## config.mk

```make
export PLATFORM = ihp-sg13g2
export DESIGN_NAME = pc_fetch_unit
export DESIGN_NICKNAME = d
export VERILOG_FILES = /design/src/rtl/riscv_pkg.sv /design/src/rtl/adder.sv /design/src/rtl/fetch_fifo.sv /design/src/rtl/pc_fetch_unit.sv
export SDC_FILE = /design/constraint.sdc
export NUM_CORES = 1
export LEC_CHECK = 0
export ABC_AREA = 1
export BUFFER_PORTS_ARGS = -buffer_cell sg13g2_buf_4
export CAP_MARGIN = 10
export CORE_MARGIN = 20
export CORE_UTILIZATION = 35
export DETAILED_ROUTE_END_ITERATION = 12
export GPL_TIMING_DRIVEN = 1
export PLACE_DENSITY = 0.65
export SLEW_MARGIN = 20
export SYNTH_ARGS = -nofsm -noshare
export SYNTH_HDL_FRONTEND = slang
export SYNTH_SLANG_ARGS = --single-unit
```

## constraint.sdc

```tcl
create_clock -name clk -period 2.7 [get_ports clk]
set_input_delay 0.54 -clock clk [delete_from_list [all_inputs] [get_ports clk]]
set_output_delay 0.54 -clock clk [all_outputs]
set_load 0.02 [all_outputs]
```

## src/rtl/riscv_pkg.sv

```systemverilog
`default_nettype none
// ============================================================================
// Package     : riscv_pkg
// Description : Shared constants and types for the instruction-fetch stage:
//               datapath width, default reset PC, canonical NOP encoding, the
//               fetch-queue entry layout and the fetch control state encoding.
// Revision    : 1.0 - initial release
// ============================================================================
package riscv_pkg;

  localparam int XLEN = 32;

  localparam logic [XLEN-1:0] RESET_PC_DEFAULT = 32'h0000_0000;

  // addi x0, x0, 0 -- issued in place of a real word for misaligned targets
  localparam logic [31:0] NOP_INSTR = 32'h0000_0013;

  typedef struct packed {
    logic [XLEN-1:0] pc;
    logic [XLEN-1:0] pc_plus4;
    logic [31:0]     instr;
    logic            misalign;
  } fetch_entry_t;

  // RUN    : normal sequential fetching
  // MARKER : misaligned redirect taken; fault marker is enqueued this cycle
  // HALT   : marker delivered or pending in queue; no fetch until next redirect
  typedef enum logic [1:0] {
    ST_RUN    = 2'd0,
    ST_MARKER = 2'd1,
    ST_HALT   = 2'd2
  } fetch_state_t;

endpackage
`default_nettype wire

```

## src/rtl/adder.sv

```systemverilog
`default_nettype none
// ============================================================================
// Module      : adder
// Description : Generic ripple-free (behavioural) adder with carry in/out.
// Ports       : a, b  - operands (WIDTH)
//               cin   - carry in
//               sum   - a + b + cin, truncated to WIDTH
//               cout  - carry out of the top bit
// Revision    : 1.0 - initial release
// ============================================================================
module adder #(
  parameter int WIDTH = 32
) (
  input  logic [WIDTH-1:0] a,
  input  logic [WIDTH-1:0] b,
  input  logic             cin,
  output logic [WIDTH-1:0] sum,
  output logic             cout
);

  logic [WIDTH:0] full_sum;

  assign full_sum    = {1'b0, a} + {1'b0, b} + {{WIDTH{1'b0}}, cin};
  assign {cout, sum} = full_sum;

endmodule
`default_nettype wire

```

## src/rtl/fetch_fifo.sv

```systemverilog
`default_nettype none
// ============================================================================
// Module      : fetch_fifo
// Description : Two-entry queue of fetch entries between the fetch stage and
//               decode. Head entry is presented combinationally. Flush empties
//               the queue and takes priority over push and pop.
// Ports       : clk, rst_n        - clock, async active-low reset
//               push, push_data   - enqueue an entry (caller guarantees room)
//               pop               - dequeue head (ignored when empty)
//               flush             - discard all entries
//               head              - oldest entry
//               occ               - number of valid entries (0..2)
// Revision    : 1.0 - initial release
// ============================================================================
module fetch_fifo
  import riscv_pkg::*;
(
  input  logic         clk,
  input  logic         rst_n,
  input  logic         push,
  input  fetch_entry_t push_data,
  input  logic         pop,
  input  logic         flush,
  output fetch_entry_t head,
  output logic [1:0]   occ
);

  fetch_entry_t mem [2];
  logic         wr_ptr;
  logic         rd_ptr;
  logic [1:0]   count;
  logic         do_pop;

  assign do_pop = pop & (count != 2'd0);
  assign head   = mem[rd_ptr];
  assign occ    = count;

  always_ff @(posedge clk or negedge rst_n) begin
    if (!rst_n) begin
      for (int i = 0; i < 2; i++) begin
        mem[i] <= '0;
      end
      wr_ptr <= 1'b0;
      rd_ptr <= 1'b0;
      count  <= 2'd0;
    end else if (flush) begin
      wr_ptr <= 1'b0;
      rd_ptr <= 1'b0;
      count  <= 2'd0;
    end else begin
      if (push) begin
        mem[wr_ptr] <= push_data;
        wr_ptr      <= ~wr_ptr;
      end
      if (do_pop) begin
        rd_ptr <= ~rd_ptr;
      end
      count <= count + {1'b0, push} - {1'b0, do_pop};
    end
  end

endmodule
`default_nettype wire

```

## src/rtl/pc_fetch_unit.sv

```systemverilog
`default_nettype none
// ============================================================================
// Module      : pc_fetch_unit
// Description : Program counter and instruction fetch stage. Issues one read
//               per cycle to a synchronous instruction memory, buffers the
//               returned words in a 2-entry queue and hands them to decode
//               over a valid/ready handshake. Redirects from execute flush the
//               queue and discard any in-flight response. A misaligned
//               redirect target produces a single fault-marker entry and
//               halts fetching until the next redirect.
// Ports       : clk, rst_n                     - clock, async active-low reset
//               imem_en, imem_addr, imem_rdata - instruction memory port
//               redirect_valid, redirect_pc    - PC change request from execute
//               if_valid, if_ready             - handshake to decode
//               if_pc, if_pc_plus4, if_instr   - head entry contents
//               if_misalign                    - head is a misalign fault marker
// Revision    : 1.0 - initial release
// ============================================================================
module pc_fetch_unit
  import riscv_pkg::*;
#(
  parameter logic [XLEN-1:0] RESET_PC = RESET_PC_DEFAULT
) (
  input  logic            clk,
  input  logic            rst_n,
  output logic            imem_en,
  output logic [XLEN-1:0] imem_addr,
  input  logic [31:0]     imem_rdata,
  input  logic            redirect_valid,
  input  logic [XLEN-1:0] redirect_pc,
  output logic            if_valid,
  input  logic            if_ready,
  output logic [XLEN-1:0] if_pc,
  output logic [XLEN-1:0] if_pc_plus4,
  output logic [31:0]     if_instr,
  output logic            if_misalign
);

  fetch_state_t    state;
  logic [XLEN-1:0] pc;
  logic [XLEN-1:0] pc_plus4;
  logic [XLEN-1:0] req_pc;
  logic [XLEN-1:0] req_pc_plus4;
  logic            inflight;
  logic            pc_carry_unused;

  fetch_entry_t    head;
  fetch_entry_t    push_data;
  logic [1:0]      occ;
  logic            push;
  logic            pop;
  logic            handshake;
  logic            room;
  logic            redirect_misaligned;
  logic            resp_push;
  logic            marker_push;

  // --------------------------------------------------------------------------
  // Sequential PC increment; wraps modulo 2^XLEN, carry discarded
  // --------------------------------------------------------------------------
  adder #(
    .WIDTH (XLEN)
  ) u_pc_adder (
    .a    (pc),
    .b    (XLEN'(4)),
    .cin  (1'b0),
    .sum  (pc_plus4),
    .cout (pc_carry_unused)
  );

  // --------------------------------------------------------------------------
  // Issue control
  // --------------------------------------------------------------------------
  assign handshake           = if_valid & if_ready;
  assign redirect_misaligned = redirect_valid & (redirect_pc[1:0] != 2'b00);

  // Only issue when the queue can absorb every outstanding response, counting
  // the slot freed by a pop in this same cycle.
  assign room = ({1'b0, occ} + {2'b00, inflight}) < (3'd2 + {2'b00, handshake});

  assign imem_en   = rst_n & ~redirect_valid & (state == ST_RUN) & room;
  assign imem_addr = pc;

  // --------------------------------------------------------------------------
  // Queue push/pop. A redirect kills the in-flight response and any marker,
  // and a pop in the redirect cycle is meaningless since the queue flushes.
  // --------------------------------------------------------------------------
  assign resp_push   = inflight & ~redirect_valid;
  assign marker_push = (state == ST_MARKER) & ~redirect_valid;
  assign push        = resp_push | marker_push;
  assign pop         = handshake & ~redirect_valid;

  always_comb begin
    push_data = '0;
    if (marker_push) begin
      push_data.pc       = pc;
      push_data.pc_plus4 = pc_plus4;
      push_data.instr    = NOP_INSTR;
      push_data.misalign = 1'b1;
    end else begin
      push_data.pc       = req_pc;
      push_data.pc_plus4 = req_pc_plus4;
      push_data.instr    = imem_rdata;
      push_data.misalign = 1'b0;
    end
  end

  fetch_fifo u_fetch_fifo (
    .clk       (clk),
    .rst_n     (rst_n),
    .push      (push),
    .push_data (push_data),
    .pop       (pop),
    .flush     (redirect_valid),
    .head      (head),
    .occ       (occ)
  );

  // --------------------------------------------------------------------------
  // PC / request tracking / fetch control state
  // --------------------------------------------------------------------------
  always_ff @(posedge clk or negedge rst_n) begin
    if (!rst_n) begin
      state        <= ST_RUN;
      pc           <= RESET_PC;
      req_pc       <= '0;
      req_pc_plus4 <= '0;
      inflight     <= 1'b0;
    end else if (redirect_valid) begin
      pc       <= redirect_pc;
      inflight <= 1'b0;
      state    <= redirect_misaligned ? ST_MARKER : ST_RUN;
    end else begin
      inflight <= imem_en;
      if (imem_en) begin
        pc           <= pc_plus4;
        req_pc       <= pc;
        req_pc_plus4 <= pc_plus4;
      end
      case (state)
        ST_RUN:    state <= ST_RUN;
        ST_MARKER: state <= ST_HALT;
        ST_HALT:   state <= ST_HALT;
        default:   state <= ST_RUN;
      endcase
    end
  end

  // --------------------------------------------------------------------------
  // Decode-facing outputs
  // --------------------------------------------------------------------------
  assign if_valid    = (occ != 2'd0);
  assign if_pc       = head.pc;
  assign if_pc_plus4 = head.pc_plus4;
  assign if_instr    = head.instr;
  assign if_misalign = head.misalign & if_valid;

endmodule
`default_nettype wire
```

# == Yosys cells after proc, flatten, opt, wreduce, memory -nomap -nowiden ==
# Cells that the tools add are included.
# word_totals
reg_bits,297
inputBits,68
out_inout_bits,131
# classes
mux,18
magnitude_cmp,4
n_addsub,5
n_reduce_logical,10
n_eq_ne,2
bitwise_logic,16
# ops
cell,count
$mux 97,5
$bwmux 194,1
$demux 97 s1,1
$mux 32,2
$add 32x3->32 const B,1
$and 1x1->1,10
$reduce_bool 2->1,5
$mux 1,6
$mux 2,3
$ge 2x2->1 const B,2
$not 1->2,2
$reduce_and 2->1,2
$add 2x1->3,1
$add 2x1->3 const A,1
$lt 3x3->1,1
$not 1->1,3
$add 2x1->2,1
$eq 2x1->1 const B,1
$eq 2x2->1 const B,1
$logic_not 2->1,1
$lt 2x1->1 const B,1
$reduce_or 2->1,1
$sub 2x1->2,1
$logic_and 1x1->1,1
$or 1x1->1,1

# == Longest topological paths before layout ==
# Gate-level depths: netlist of the first run.
# depth
depth_word,7
depth_mapped,15
mapped_depth_nobuf,14

# == Modules after synthesis ==
# Synthesis of the first run repeated with hierarchy kept, for this count alone.
# unflattened
hier_cells,1847
area_unflattened_um2,28830.8
# modules_own_cells
module,cells_each,seq_area_each_um2,area_each_um2,n_inst
fetch_fifo,863,9699.8,16474.8,1
pc_fetch_unit,689,4849.9,9825.0,1
adder,295,0.0,2531.1,1

# == Worst setup path after synthesis of the first run ==
# No wires, ideal clock.
# synth_path
path_type,in2out
startpoint,input port redirect_valid
endpoint,output port imem_en
arrival_time_ps,1301
setup_slack_ps,859
cell_stages,6
required_time_ps,2160
n_path_buf,2
path_cell_list,nor2_1 and4_1 nand2_1 inv_1 buf_1 buf_1
# synth_between
elab_chain_cells,4
# synth_lines
element,line_no,source
"start, declared",pc_fetch_unit.sv:29,"input logic redirect_valid,"
$not 1->1 (no source line),n/a,
$and 1x1->1 (3 in series),pc_fetch_unit.sv:81,assign imem_en = rst_n & ~redirect_valid & (state == ST_RUN) & room;
"end, declared",pc_fetch_unit.sv:26,"output logic imem_en,"
# Every way passes these cells.

# == Worst setup path in the final report of the first run ==
# layout_path
startpoint,"register pc[2], in the netlist imem_addr[2]"
endpoint,register u_fetch_fifo.mem[160] (netlist name)
# layout_between
elab_chain_cells,3
# layout_lines
element,line_no,source
"start, declared",pc_fetch_unit.sv:40,logic [XLEN-1:0] pc;
"start signal, assigned",pc_fetch_unit.sv:130,pc <= redirect_pc;
"start signal, assigned",pc_fetch_unit.sv:136,pc <= pc_plus4;
$add 32x3->32,adder.sv:23,"assign full_sum = {1'b0, a} + {1'b0, b} + {{WIDTH{1'b0}}, cin};"
$mux 97,pc_fetch_unit.sv:95,if (marker_push) begin
$bwmux 194,fetch_fifo.sv:52,mem[wr_ptr] <= push_data;
"end signal, assigned by index",fetch_fifo.sv:52,
"end, declared",fetch_fifo.sv:28,fetch_entry_t mem [2];
# Every way passes these cells.
# A chain may end at the register's enable or synchronous reset.

==> out/qor.log, run 1 <==
[timing] unrepaired setup endpoints after global routing false
[layout] number of diodes 0
[detailed_routing] DRC viols 0
[global_routing] vias in the first global route 11893
[floorplanning] core footprint 69500 um^2
[yosys] number of warnings issued by yosys 1
[yosys] area share of the largest cell type after synthesis 57.2%
[run] max-cap check violation count 0
[placement] quantity of I/O buffers inserted on ports 198
[power_and_ir_drop] total power 15.4 mW
[floorplanning] total die area 94200 um^2
[cts] number of buffers inserted during clock tree synthesis 46
[global_routing] GRT overflow 0
[power_and_ir_drop] worst ir drop on vdd 24.9 mV
[cts] Post-CTS Repair Setup Buffers 0
[timing] pins over their fanout limit 0
[global_routing] initial antenna violation count 0
[yosys] combinational family with the most area after synthesis simple AND/OR/NAND/NOR gates
[yosys] xor/xnor cell area share of the yosys netlist 0.989%
[cts] number of hold buffers added after cts 0
[detailed_routing] Routed Antenna Nets 0
[floorplanning] standard-cell rows 69
[timing] final setup violation count 0
[floorplanning] Initial Util 35.9%
[global_routing] largest net degree at the start of global routing 9
[layout] commonest cells after routing, fill and taps aside sg13g2_nand2_1 (308), sg13g2_dfrbpq_1 (291), sg13g2_o21ai_1 (282)
[yosys] average size of a mapped cell 16.0 um^2
[detailed_routing] vias after detailed routing 11300
[timing] Hold Fails Final Rpt 0
[detailed_routing] number of violations reported at the end of detailed-routing iteration 0 464
[timing] worst setup skew after layout 0.0113 ns
[yosys] cell type with the largest total area after synthesis sg13g2_dfrbpq_1
[critical_path] kind of start point of the critical path register
[cts] TritonCTS clock tree done
[worst_hold_path] Min-Delay Path Class reg -> reg
[layout] share of layout cells above drive strength 1 14.2%
[timing] Max transition margin 86.8%
[yosys] post-synthesis cell area 24900 um^2
[critical_path] maximum net fanout on the critical path 7
[yosys] dominant register cell in the synthesized netlist sg13g2_dfrbpq_1
[layout] Post-Layout Cell Count 1898
[detailed_routing] average via count per standard cell 5.95
[detailed_routing] number of detailed-routing iterations run before antenna repair 6
[placement] total instance count after detailed placement 1848
[cts] post-cts repair resize count 0
[yosys] portion of the post-synthesis area used by sequential elements 57.2%
[critical_path] required time worst endpoint 2.89 ns
[global_routing] global-route usage over all layers 7.55%
[cts] Clock Tree Buf Depth 3
[cts] Clock Pin Slew Worst Setup and Hold Paths 0.03 ns
[yosys] number of instances in the synthesized netlist 1557
[status] run status finished clean
[timing] max-slew violation total from the final report 0
[detailed_routing] final routed wirelength across all metal layers 54.9 mm
[yosys] library cells used by synthesis 28
[power_and_ir_drop] power density over cell area 502 nW/um^2
[timing] Tmin final 2.23 ns
[timing] Max Fclk 449 MHz
[power_and_ir_drop] leakage component of the power 2630 nW
[cts] number of sinks on the clock net 291
[global_routing] first-pass GRT wire length 83.2 mm
[yosys] share of the synthesized area in compound gates (AO/OA/AOI/OAI) 13.1%
[placement] Placer Congestion 0.527
[timing] final cycle utilization of the critical path 82.5%
[cts] clock tree root driver cell sg13g2_buf_8
[detailed_routing] routed length per placed instance 28.9 um
[placement] HPWL after detailed placement 44.2 mm
[floorplanning] number of tap instances 0
[floorplanning] Die Ht 307 um
[floorplanning] I/O Pins 199
[yosys] nets in the synthesized netlist 1625
[yosys] leading cell types by total area after synthesis sg13g2_dfrbpq_1 (57%), sg13g2_o21ai_1 (10%), sg13g2_nand2_1 (9.0%), sg13g2_mux2_1 (4.5%), sg13g2_inv_1 (4.2%)
[yosys] synthesized-area fraction occupied by and/or/nand/nor cells 16.8%
[layout] synthesis-to-finish area growth 22.6%
[layout] most common library cell in the layout ignoring fill and taps sg13g2_nand2_1
[layout] final net count 1964
[timing] setup_tns 0 ns
[critical_path] Worst setup EP type register
[yosys] flip-flop and latch count after synthesis 291
[timing] slew at the pin with the worst max-slew slack 0.331 ns
[cts] insertion delay to the later sink of the worst-skew pair 0.31 ns
[yosys] fraction of synthesized area in multiplexers 4.51%
[critical_path] CP Data Arrival Time 2.41 ns
[cts] number of levels in the clock H-tree 3
[floorplanning] Die X 307 um
[critical_path] type of the setup path with the least slack reg -> reg
sequential cells by signal, indices dropped and copies added, names as in the netlist:
name,flops
req_pc_plus4,30
state,2
u_fetch_fifo.mem,190
req_pc,32
inflight,1
u_fetch_fifo.rd_ptr,1
imem_addr,32
u_fetch_fifo.occ,2
u_fetch_fifo.wr_ptr,1
power breakdown:
| group | internal [mW] | switching [mW] |
|---|---|---|
| sequential | 7.89 | 0.458 |
| clock | 2.44 | 1.29 |
| combinational | 1.46 | 1.80 |
| total | 11.8 | 3.55 |
worst paths after layout:
kind / from / to / slack (ns) / depth (start not counted)
max: imem_addr[2] / u_fetch_fifo.mem[160] / 0.47 / 12
min: req_pc[4] / req_pc[4] / 0.29 / 2
max reg2reg: imem_addr[2] / u_fetch_fifo.mem[160] / 0.47 / 12
min reg2reg: req_pc[4] / req_pc[4] / 0.29 / 2
max in group asynchronous: rst_n / u_fetch_fifo.mem[191] / 1.00 / 6
min in group asynchronous: rst_n / u_fetch_fifo.mem[70] / 0.47 / 1
cells by family (layout without fill, tap and decap cells):
family / Yosys count / in the layout
AO/OA/AOI/OAI: 357 / 357
XOR/XNOR: 17 / 17
buffers and inverters: 299 / 640
flip-flops: 291 / 291
multiplexers: 62 / 62
AND/OR/NAND/NOR: 531 / 531
cell usage after synthesis (2+ instances only):
| master | number |
|---|---|
| sg13g2_nand2_1 | 308 |
| sg13g2_dfrbpq_1 | 291 |
| sg13g2_o21ai_1 | 282 |
| sg13g2_inv_1 | 191 |
| sg13g2_nand3_1 | 110 |
| sg13g2_buf_1 | 100 |
| sg13g2_nor2_1 | 81 |
| sg13g2_a21oi_1 | 69 |
| sg13g2_mux2_1 | 62 |
| sg13g2_xnor2_1 | 16 |
| sg13g2_nor3_1 | 7 |
| sg13g2_nand2b_1 | 5 |
| sg13g2_nor3_2 | 5 |
| sg13g2_a21o_1 | 4 |
| sg13g2_nand4_1 | 4 |
| sg13g2_nor2b_1 | 4 |
| sg13g2_nand2_2 | 3 |
| sg13g2_a22oi_1 | 2 |
| sg13g2_buf_4 | 2 |
| sg13g2_buf_8 | 2 |
| sg13g2_inv_2 | 2 |
cell type report:
class,count,area [um^2]
Inverter,194,1070
Timing Repair Buffer,396,4370
Multi-Input combinational cell,967,8810
Fill cell,4135,38900
Clock buffer,50,2070
Sequential cell,291,14300
routing by layer:
layer   wire length, um  track usage [%]
Metal2            28800             18.1
Metal3            25100             12.5
Metal4              832           0.0590
Metal5              216            0.106
critical path, cell delays in order, from the launching register on:
cell and delay (ns):
sg13g2_dfrbpq_1 0.26, sg13g2_nand3_1 0.19, sg13g2_nor3_2 0.17, sg13g2_nand4_1 0.19
sg13g2_nor3_1 0.26, sg13g2_nand4_1 0.36, sg13g2_nor3_1 0.25, sg13g2_nand4_1 0.14
sg13g2_nand2_1 0.07, sg13g2_nand3_1 0.07, sg13g2_nand2_1 0.06, sg13g2_nand2_1 0.05
sg13g2_nand2_1 0.03
metrics by stage:
stage	cell area [um^2]	hold slack [ns]	setup slack, ns	utilization, %
floorplan	24900	0.267	0.859	-
global placement	28500	0.278	0.551	41.0
detailed placement	28500	0.281	0.474	41.0
CTS	30600	0.289	0.466	44.0
global route	30600	0.300	0.196	44.0
finish	30600	0.289	0.473	44.0
Note: power is estimated with default switching activity, not from simulation.
==> run 2: changes to the inputs <==
- clock period: 2.7 -> 2.1 ns (I/O delays scaled with it)
==> run 2 against run 1 <==
Fmax rose by 13%. Die area is the same. Critical path depth up 3. Sequential power increased by 28%. Setup slack got worse by 0.35 ns. Highest routed layer is now Metal4. Count of clock-buffer cells in the layout unchanged. Sequential share of layout area down 0.42 points.
==> out/qor.log, run 2 (synthesized netlist as in run 1, its figures left out) <==
[cts] Clock Tree Buf Depth 3
[cts] number of hold buffers added after cts 0
[cts] insertion delay to the later sink of the worst-skew pair 0.32 ns
[critical_path] kind of start point of the critical path register
[floorplanning] standard-cell rows 69
[detailed_routing] routed wire length on Metal4 1.10 mm
[floorplanning] I/O Pins 199
[cts] clock tree root driver cell sg13g2_buf_8
[global_routing] initial antenna violation count 0
[layout] synthesis-to-finish area growth 23.7%
[detailed_routing] number of detailed-routing iterations run before antenna repair 4
[critical_path] Worst setup EP type register
[detailed_routing] vias after detailed routing 11500
[cts] number of sinks on the clock net 291
[cts] TritonCTS clock tree done
[cts] number of buffers inserted during clock tree synthesis 46
[timing] pins over their fanout limit 0
[floorplanning] Die X 307 um
[global_routing] first-pass GRT wire length 83.8 mm
[worst_hold_path] Min-Delay Path Class in -> reg
[layout] share of layout cells above drive strength 1 14.7%
[timing] final setup violation count 0
[critical_path] type of the setup path with the least slack reg -> reg
[status] run status finished clean
[floorplanning] total die area 94200 um^2
[floorplanning] Die Ht 307 um
[global_routing] GRT overflow 0
[timing] Max Fclk 506 MHz
[layout] count of filler cells inserted in the layout 4091
[layout] number of diodes 0
[cts] Clock Pin Slew Worst Setup and Hold Paths 0.03 ns
[layout] Util after Layout 44.4%
[placement] Placer Congestion 0.525
[detailed_routing] Metal2 WL 29.5 mm
[layout] post-route cell area 30900 um^2
[timing] Tmin final 1.98 ns
[layout] largest reg by FF count u_fetch_fifo.mem
[floorplanning] core footprint 69500 um^2
[floorplanning] Initial Util 35.9%
[floorplanning] number of tap instances 0
[placement] standard cell area after detailed placement 28600 um^2
[timing] max-slew violation total from the final report 0
[detailed_routing] average via count per standard cell 5.94
[timing] slew at the pin with the worst max-slew slack 0.536 ns
[power_and_ir_drop] leakage component of the power 2630 nW
[placement] HPWL after detailed placement 44.0 mm
[timing] Hold Fails Final Rpt 0
[run] max-cap check violation count 0
[cts] number of levels in the clock H-tree 3
[layout] commonest cells after routing, fill and taps aside sg13g2_nand2_1 (308), sg13g2_dfrbpq_1 (290), sg13g2_o21ai_1 (282)
[layout] Largest register FFs 190
[detailed_routing] final routed wirelength across all metal layers 55.6 mm
[power_and_ir_drop] power density over cell area 640 nW/um^2
[detailed_routing] number of violations reported at the end of detailed-routing iteration 0 508
[power_and_ir_drop] worst ir drop on vdd 17.9 mV
[detailed_routing] Routed Antenna Nets 0
[global_routing] largest net degree at the start of global routing 9
[placement] quantity of I/O buffers inserted on ports 198
[detailed_routing] Metal3 wire len 25.0 mm
[critical_path] required time worst endpoint 2.28 ns
[placement] DP Worst Slack -0.0636 ns
[timing] Max transition margin 78.6%
[layout] most common library cell in the layout ignoring fill and taps sg13g2_nand2_1
[timing] worst setup skew after layout 0.00635 ns
[layout] final net count 2001
[power_and_ir_drop] total power 19.7 mW
[timing] tightest hold margin 0.276 ns
[critical_path] maximum net fanout on the critical path 5
[global_routing] global-route usage over all layers 7.62%
[timing] final cycle utilization of the critical path 94.1%
[critical_path] CP Data Arrival Time 2.16 ns
[timing] setup slack after layout 0.124 ns
[detailed_routing] routed length per placed instance 28.7 um
[detailed_routing] DRC viols 0
[global_routing] vias in the first global route 11772
[run 2: cell count changes in the layout (fill, tap and decap cells not counted)]
cell | before | now
sg13g2_dfrbpq_1 | 291 | 290
sg13g2_buf_8 | 11 | 9
sg13g2_nor3_2 | 5 | 7
sg13g2_buf_1 | 189 | 215
sg13g2_nor3_1 | 7 | 5
sg13g2_buf_2 | 5 | 17
sg13g2_buf_4 | 200 | 201
sg13g2_dfrbpq_2 | 0 | 1
[run 2: layout make-up]
type,instances,area (um^2),share of cell area [%]
Clock buffer,50,2070,6.72
Inverter,194,1070,3.45
Multi-Input combinational cell,967,8820,28.6
Sequential cell,291,14300,46.2
Timing Repair Buffer,433,4630,15.0
[run 2: metrics by stage]
| stage | cells | setup TNS (ns) |
|---|---|---|
| after detailed placement | 1866 | -0.155 |
| after global placement | 1866 | 0 |
| after CTS | 1916 | 0 |
| final | 1935 | 0 |
| after floorplan | 1557 | 0 |
| after global routing | 1935 | -0.0428 |
[run 2: critical path, cell delays in order, from the launching register on]
cell and delay, ns:
sg13g2_dfrbpq_1 0.22, sg13g2_nand3_1 0.17, sg13g2_nor3_2 0.18, sg13g2_nand4_1 0.20
sg13g2_nor3_2 0.19, sg13g2_buf_1 0.11, sg13g2_buf_1 0.07, sg13g2_buf_1 0.06
sg13g2_buf_1 0.07, sg13g2_buf_1 0.07, sg13g2_buf_1 0.06, sg13g2_buf_1 0.06
sg13g2_buf_1 0.07, sg13g2_xnor2_1 0.10, sg13g2_a21oi_1 0.12, sg13g2_a21oi_1 0.11
[run 2: worst paths after layout]
| path | start | end | slack (ns) | cells past startpoint |
|---|---|---|---|---|
| min in group asynchronous | rst_n | req_pc_plus4[16] | 0.54 | 2 |
| hold / removal | imem_rdata[23] | u_fetch_fifo.mem[121] | 0.28 | 3 |
| setup reg to reg | imem_addr[4] | u_fetch_fifo.mem[45] | 0.12 | 15 |
| setup / recovery | imem_addr[4] | u_fetch_fifo.mem[45] | 0.12 | 15 |
| max in group asynchronous | rst_n | u_fetch_fifo.mem[99] | 0.76 | 5 |
| hold reg to reg | req_pc[27] | req_pc[27] | 0.29 | 2 |
[run 2: routing by layer]
metal / vias to the layer above / track usage (%) / part of all wire, %
Metal1: 6038 / - / -
Metal2: 5304 / 18.7 / 53
Metal3: 158 / 12.3 / 45
Metal4: 0 / 0.200 / 2.0
Metal5: - / 0 / 0
[run 2: what timing repair did]
item,in CTS,in global routing
endpoints found under the setup margin,8,42
setup buffers,0,19
endpoints found under the hold margin,0,0
gates resized for setup,1,3
pin swaps,0,4
[run 2: power breakdown]
group	internal [mW]	total, mW	switching (mW)
logic	1.89	4.21	2.33
registers	10.1	10.7	0.568
clock network	3.14	4.81	1.67
total	15.2	19.7	4.57
==> run 3: changes to the inputs <==
- ABC_AREA: 1 -> not set
==> run 3 against run 2 <==
Setup slack improved by 0.052 ns. Synthesized area rose by 1.3%. Hold slack improved by 0.0025 ns. Final area fell by 0.17%. Utilization fell by 1.0 points. Cell count fell by 11%. Largest cell class unchanged.
==> out/qor.log, run 3 <==
[cts] insertion delay to the later sink of the worst-skew pair 0.31 ns
[timing] Hold Fails Final Rpt 0
[detailed_routing] DRC viols 0
[global_routing] largest net degree at the start of global routing 9
[layout] number of diodes 0
[layout] synthesis-to-finish area growth 21.9%
[global_routing] GRT overflow 0
[placement] quantity of I/O buffers inserted on ports 198
[floorplanning] Die X 309 um
[cts] clock tree root driver cell sg13g2_buf_8
[yosys] library cells used by synthesis 34
[timing] Tmin final 1.92 ns
[critical_path] Worst setup startpoint imem_addr[5]
[yosys] average size of a mapped cell 18.2 um^2
[yosys] number of instances in the synthesized netlist 1387
[cts] number of levels in the clock H-tree 3
[cts] Clock Pin Slew Worst Setup and Hold Paths 0.03 ns
[yosys] nets in the synthesized netlist 1455
[yosys] dominant register cell in the synthesized netlist sg13g2_dfrbpq_1
[cts] Post-CTS Repair Setup Buffers 0
[timing] setup_tns 0 ns
[floorplanning] standard-cell rows 70
[global_routing] first-pass GRT wire length 85.9 mm
[yosys] cell with the most instances after synthesis sg13g2_dfrbpq_1
[floorplanning] core footprint 71000 um^2
[status] run status finished clean
[timing] final cycle utilization of the critical path 91.6%
[layout] Largest register FFs 190
[critical_path] type of the setup path with the least slack reg -> reg
[detailed_routing] final routed wirelength across all metal layers 57.8 mm
[yosys] area share of the largest cell type after synthesis 56.4%
[layout] commonest cells after routing, fill and taps aside sg13g2_dfrbpq_1 (291), sg13g2_nand2_1 (273), sg13g2_o21ai_1 (242)
[worst_hold_path] Min-Delay Path Class in -> reg
[timing] pins over their fanout limit 0
[critical_path] maximum net fanout on the critical path 7
[timing] max-slew violation total from the final report 0
[yosys] cell type with the largest total area after synthesis sg13g2_dfrbpq_1
[power_and_ir_drop] power density over cell area 620 nW/um^2
[timing] tightest hold margin 0.279 ns
[critical_path] critical-path cell with the highest stage delay sg13g2_nor4_2
[cts] number of sinks on the clock net 291
[detailed_routing] number of detailed-routing iterations run before antenna repair 5
[critical_path] crit path buf inv count 0
[floorplanning] I/O Pins 199
[timing] Max Fclk 520 MHz
[yosys] number of warnings issued by yosys 1
[layout] final net count 1791
[placement] Placer Congestion 0.509
[detailed_routing] routed wire length on Metal4 1.36 mm
[layout] most common library cell in the layout ignoring fill and taps sg13g2_dfrbpq_1
[layout] Util after Layout 43.4%
[floorplanning] Die Ht 309 um
[yosys] post-synthesis cell area 25300 um^2
[detailed_routing] vias after detailed routing 11004
[critical_path] source of the worst register-to-register timing path imem_addr[5]
[cts] number of hold buffers added after cts 0
[timing] slew at the pin with the worst max-slew slack 0.432 ns
[timing] worst setup skew after layout 0.0131 ns
[power_and_ir_drop] leakage component of the power 2740 nW
[timing] Max transition margin 82.8%
[yosys] flip-flop and latch count after synthesis 291
[placement] HPWL after detailed placement 46.4 mm
[run] max-cap check violation count 0
[yosys] most used standard cells in the synthesized netlist sg13g2_dfrbpq_1 (291), sg13g2_nand2_1 (273), sg13g2_o21ai_1 (242)
[global_routing] vias in the first global route 11577
[detailed_routing] Routed Antenna Nets 0
[critical_path] CP top delay family simple AND/OR/NAND/NOR gates
[floorplanning] Initial Util 35.6%
[critical_path] Worst setup EP type register
[floorplanning] total die area 95300 um^2
[layout] largest reg by FF count u_fetch_fifo.mem
[yosys] leading cell types by total area after synthesis sg13g2_dfrbpq_1 (56%), sg13g2_mux2_1 (11%), sg13g2_o21ai_1 (8.7%), sg13g2_nand2_1 (7.8%), sg13g2_buf_1 (3.2%)
[global_routing] global-route usage over all layers 7.83%
[power_and_ir_drop] worst ir drop on vdd 18.0 mV
[floorplanning] number of tap instances 0
[detailed_routing] average via count per standard cell 6.38
[cts] post-cts repair resize count 0
[timing] unrepaired setup endpoints after global routing false
[detailed_routing] Metal2 WL 30.1 mm
[critical_path] Worst path max stage delay 0.38 ns
[timing] final setup violation count 0
[cts] number of buffers inserted during clock tree synthesis 46
[yosys] portion of the post-synthesis area used by sequential elements 56.4%
[detailed_routing] routed length per placed instance 33.5 um
[power_and_ir_drop] total power 19.1 mW
[detailed_routing] Metal3 wire len 26.3 mm
[cts] TritonCTS clock tree done
[global_routing] initial antenna violation count 0
[detailed_routing] number of violations reported at the end of detailed-routing iteration 0 582
[worst_hold_path] start point of the worst min-delay path redirect_pc[11]
[layout] share of layout cells above drive strength 1 15.4%
[critical_path] CP Data Arrival Time 2.11 ns
[cts] Clock Tree Buf Depth 3
[critical_path] kind of start point of the critical path register
[critical_path] required time worst endpoint 2.28 ns
[critical_path] ordered cell list for the critical path nand4_1 > nor4_2 > nand3_1 > nor3_2 > xnor2_1 > o21ai_1
-- run 3: cell count changes after synthesis, moves of 16 or more --
cell	previous run	this run
sg13g2_and2_1	1	40
sg13g2_mux2_1	62	156
sg13g2_xor2_1	1	17
sg13g2_nand3_1	110	20
sg13g2_o21ai_1	282	242
sg13g2_nor2_1	81	43
sg13g2_nand2_1	308	273
sg13g2_inv_1	191	15
-- run 3: cell families after synthesis --
group | share of synthesized area [%]
and+or+nand+nor | 14.1
AOI/OAI and AO/OA | 11.5
DFF | 56.4
muxes | 11.3
buffers and inverters | 4.58
xor gates and xnor gates | 2.18
-- run 3: final cells by class --
cell class | instances | area, um^2
Fill cell | 4156 | 40200
Sequential cell | 291 | 14300
Multi-Input combinational cell | 951 | 9860
Timing Repair Buffer | 418 | 4530
Clock buffer | 50 | 2070
Inverter | 15 | 81.6
-- run 3: power breakdown --
group	internal (mW)	switching, mW	total [mW]
clock	3.14	1.64	4.79
combinational	1.80	1.97	3.77
sequential	9.92	0.608	10.5
total	14.9	4.22	19.1
-- run 3: tightest hold or removal path, stage by stage --
cell and delay, ns:
sg13g2_buf_4 0.06, sg13g2_nand2_1 0.03, sg13g2_o21ai_1 0.04
-- run 3: layer usage --
| layer | up-vias | global-route usage, % | part of all wire (%) |
|---|---|---|---|
| Metal5 | - | 0 | 0 |
| Metal2 | 5188 | 19.0 | 52 |
| Metal1 | 5610 | - | - |
| Metal3 | 206 | 12.9 | 46 |
| Metal4 | 0 | 0.0494 | 2.4 |
-- run 3: per-stage QoR --
stage | cell area [um^2] | instances | worst slack [ns]
after floorplan | 25300 | 1387 | 0.431
after global placement | 28700 | 1674 | 0.185
after detailed placement | 28700 | 1675 | 0.153
after CTS | 30800 | 1725 | 0.153
after global routing | 30800 | 1725 | 0.0149
final | 30800 | 1725 | 0.175
-- run 3: final timing paths --
| check | endpoint | slack (ns) | cells past startpoint |
|---|---|---|---|
| max | u_fetch_fifo.mem[160] | 0.18 | 6 |
| min | imem_addr[11] | 0.28 | 3 |
| max reg2reg | u_fetch_fifo.mem[160] | 0.18 | 6 |
| min reg2reg | u_fetch_fifo.mem[54] | 0.28 | 2 |
| max in group asynchronous | u_fetch_fifo.mem[27] | 0.53 | 6 |
| min in group asynchronous | imem_addr[15] | 0.52 | 2 |
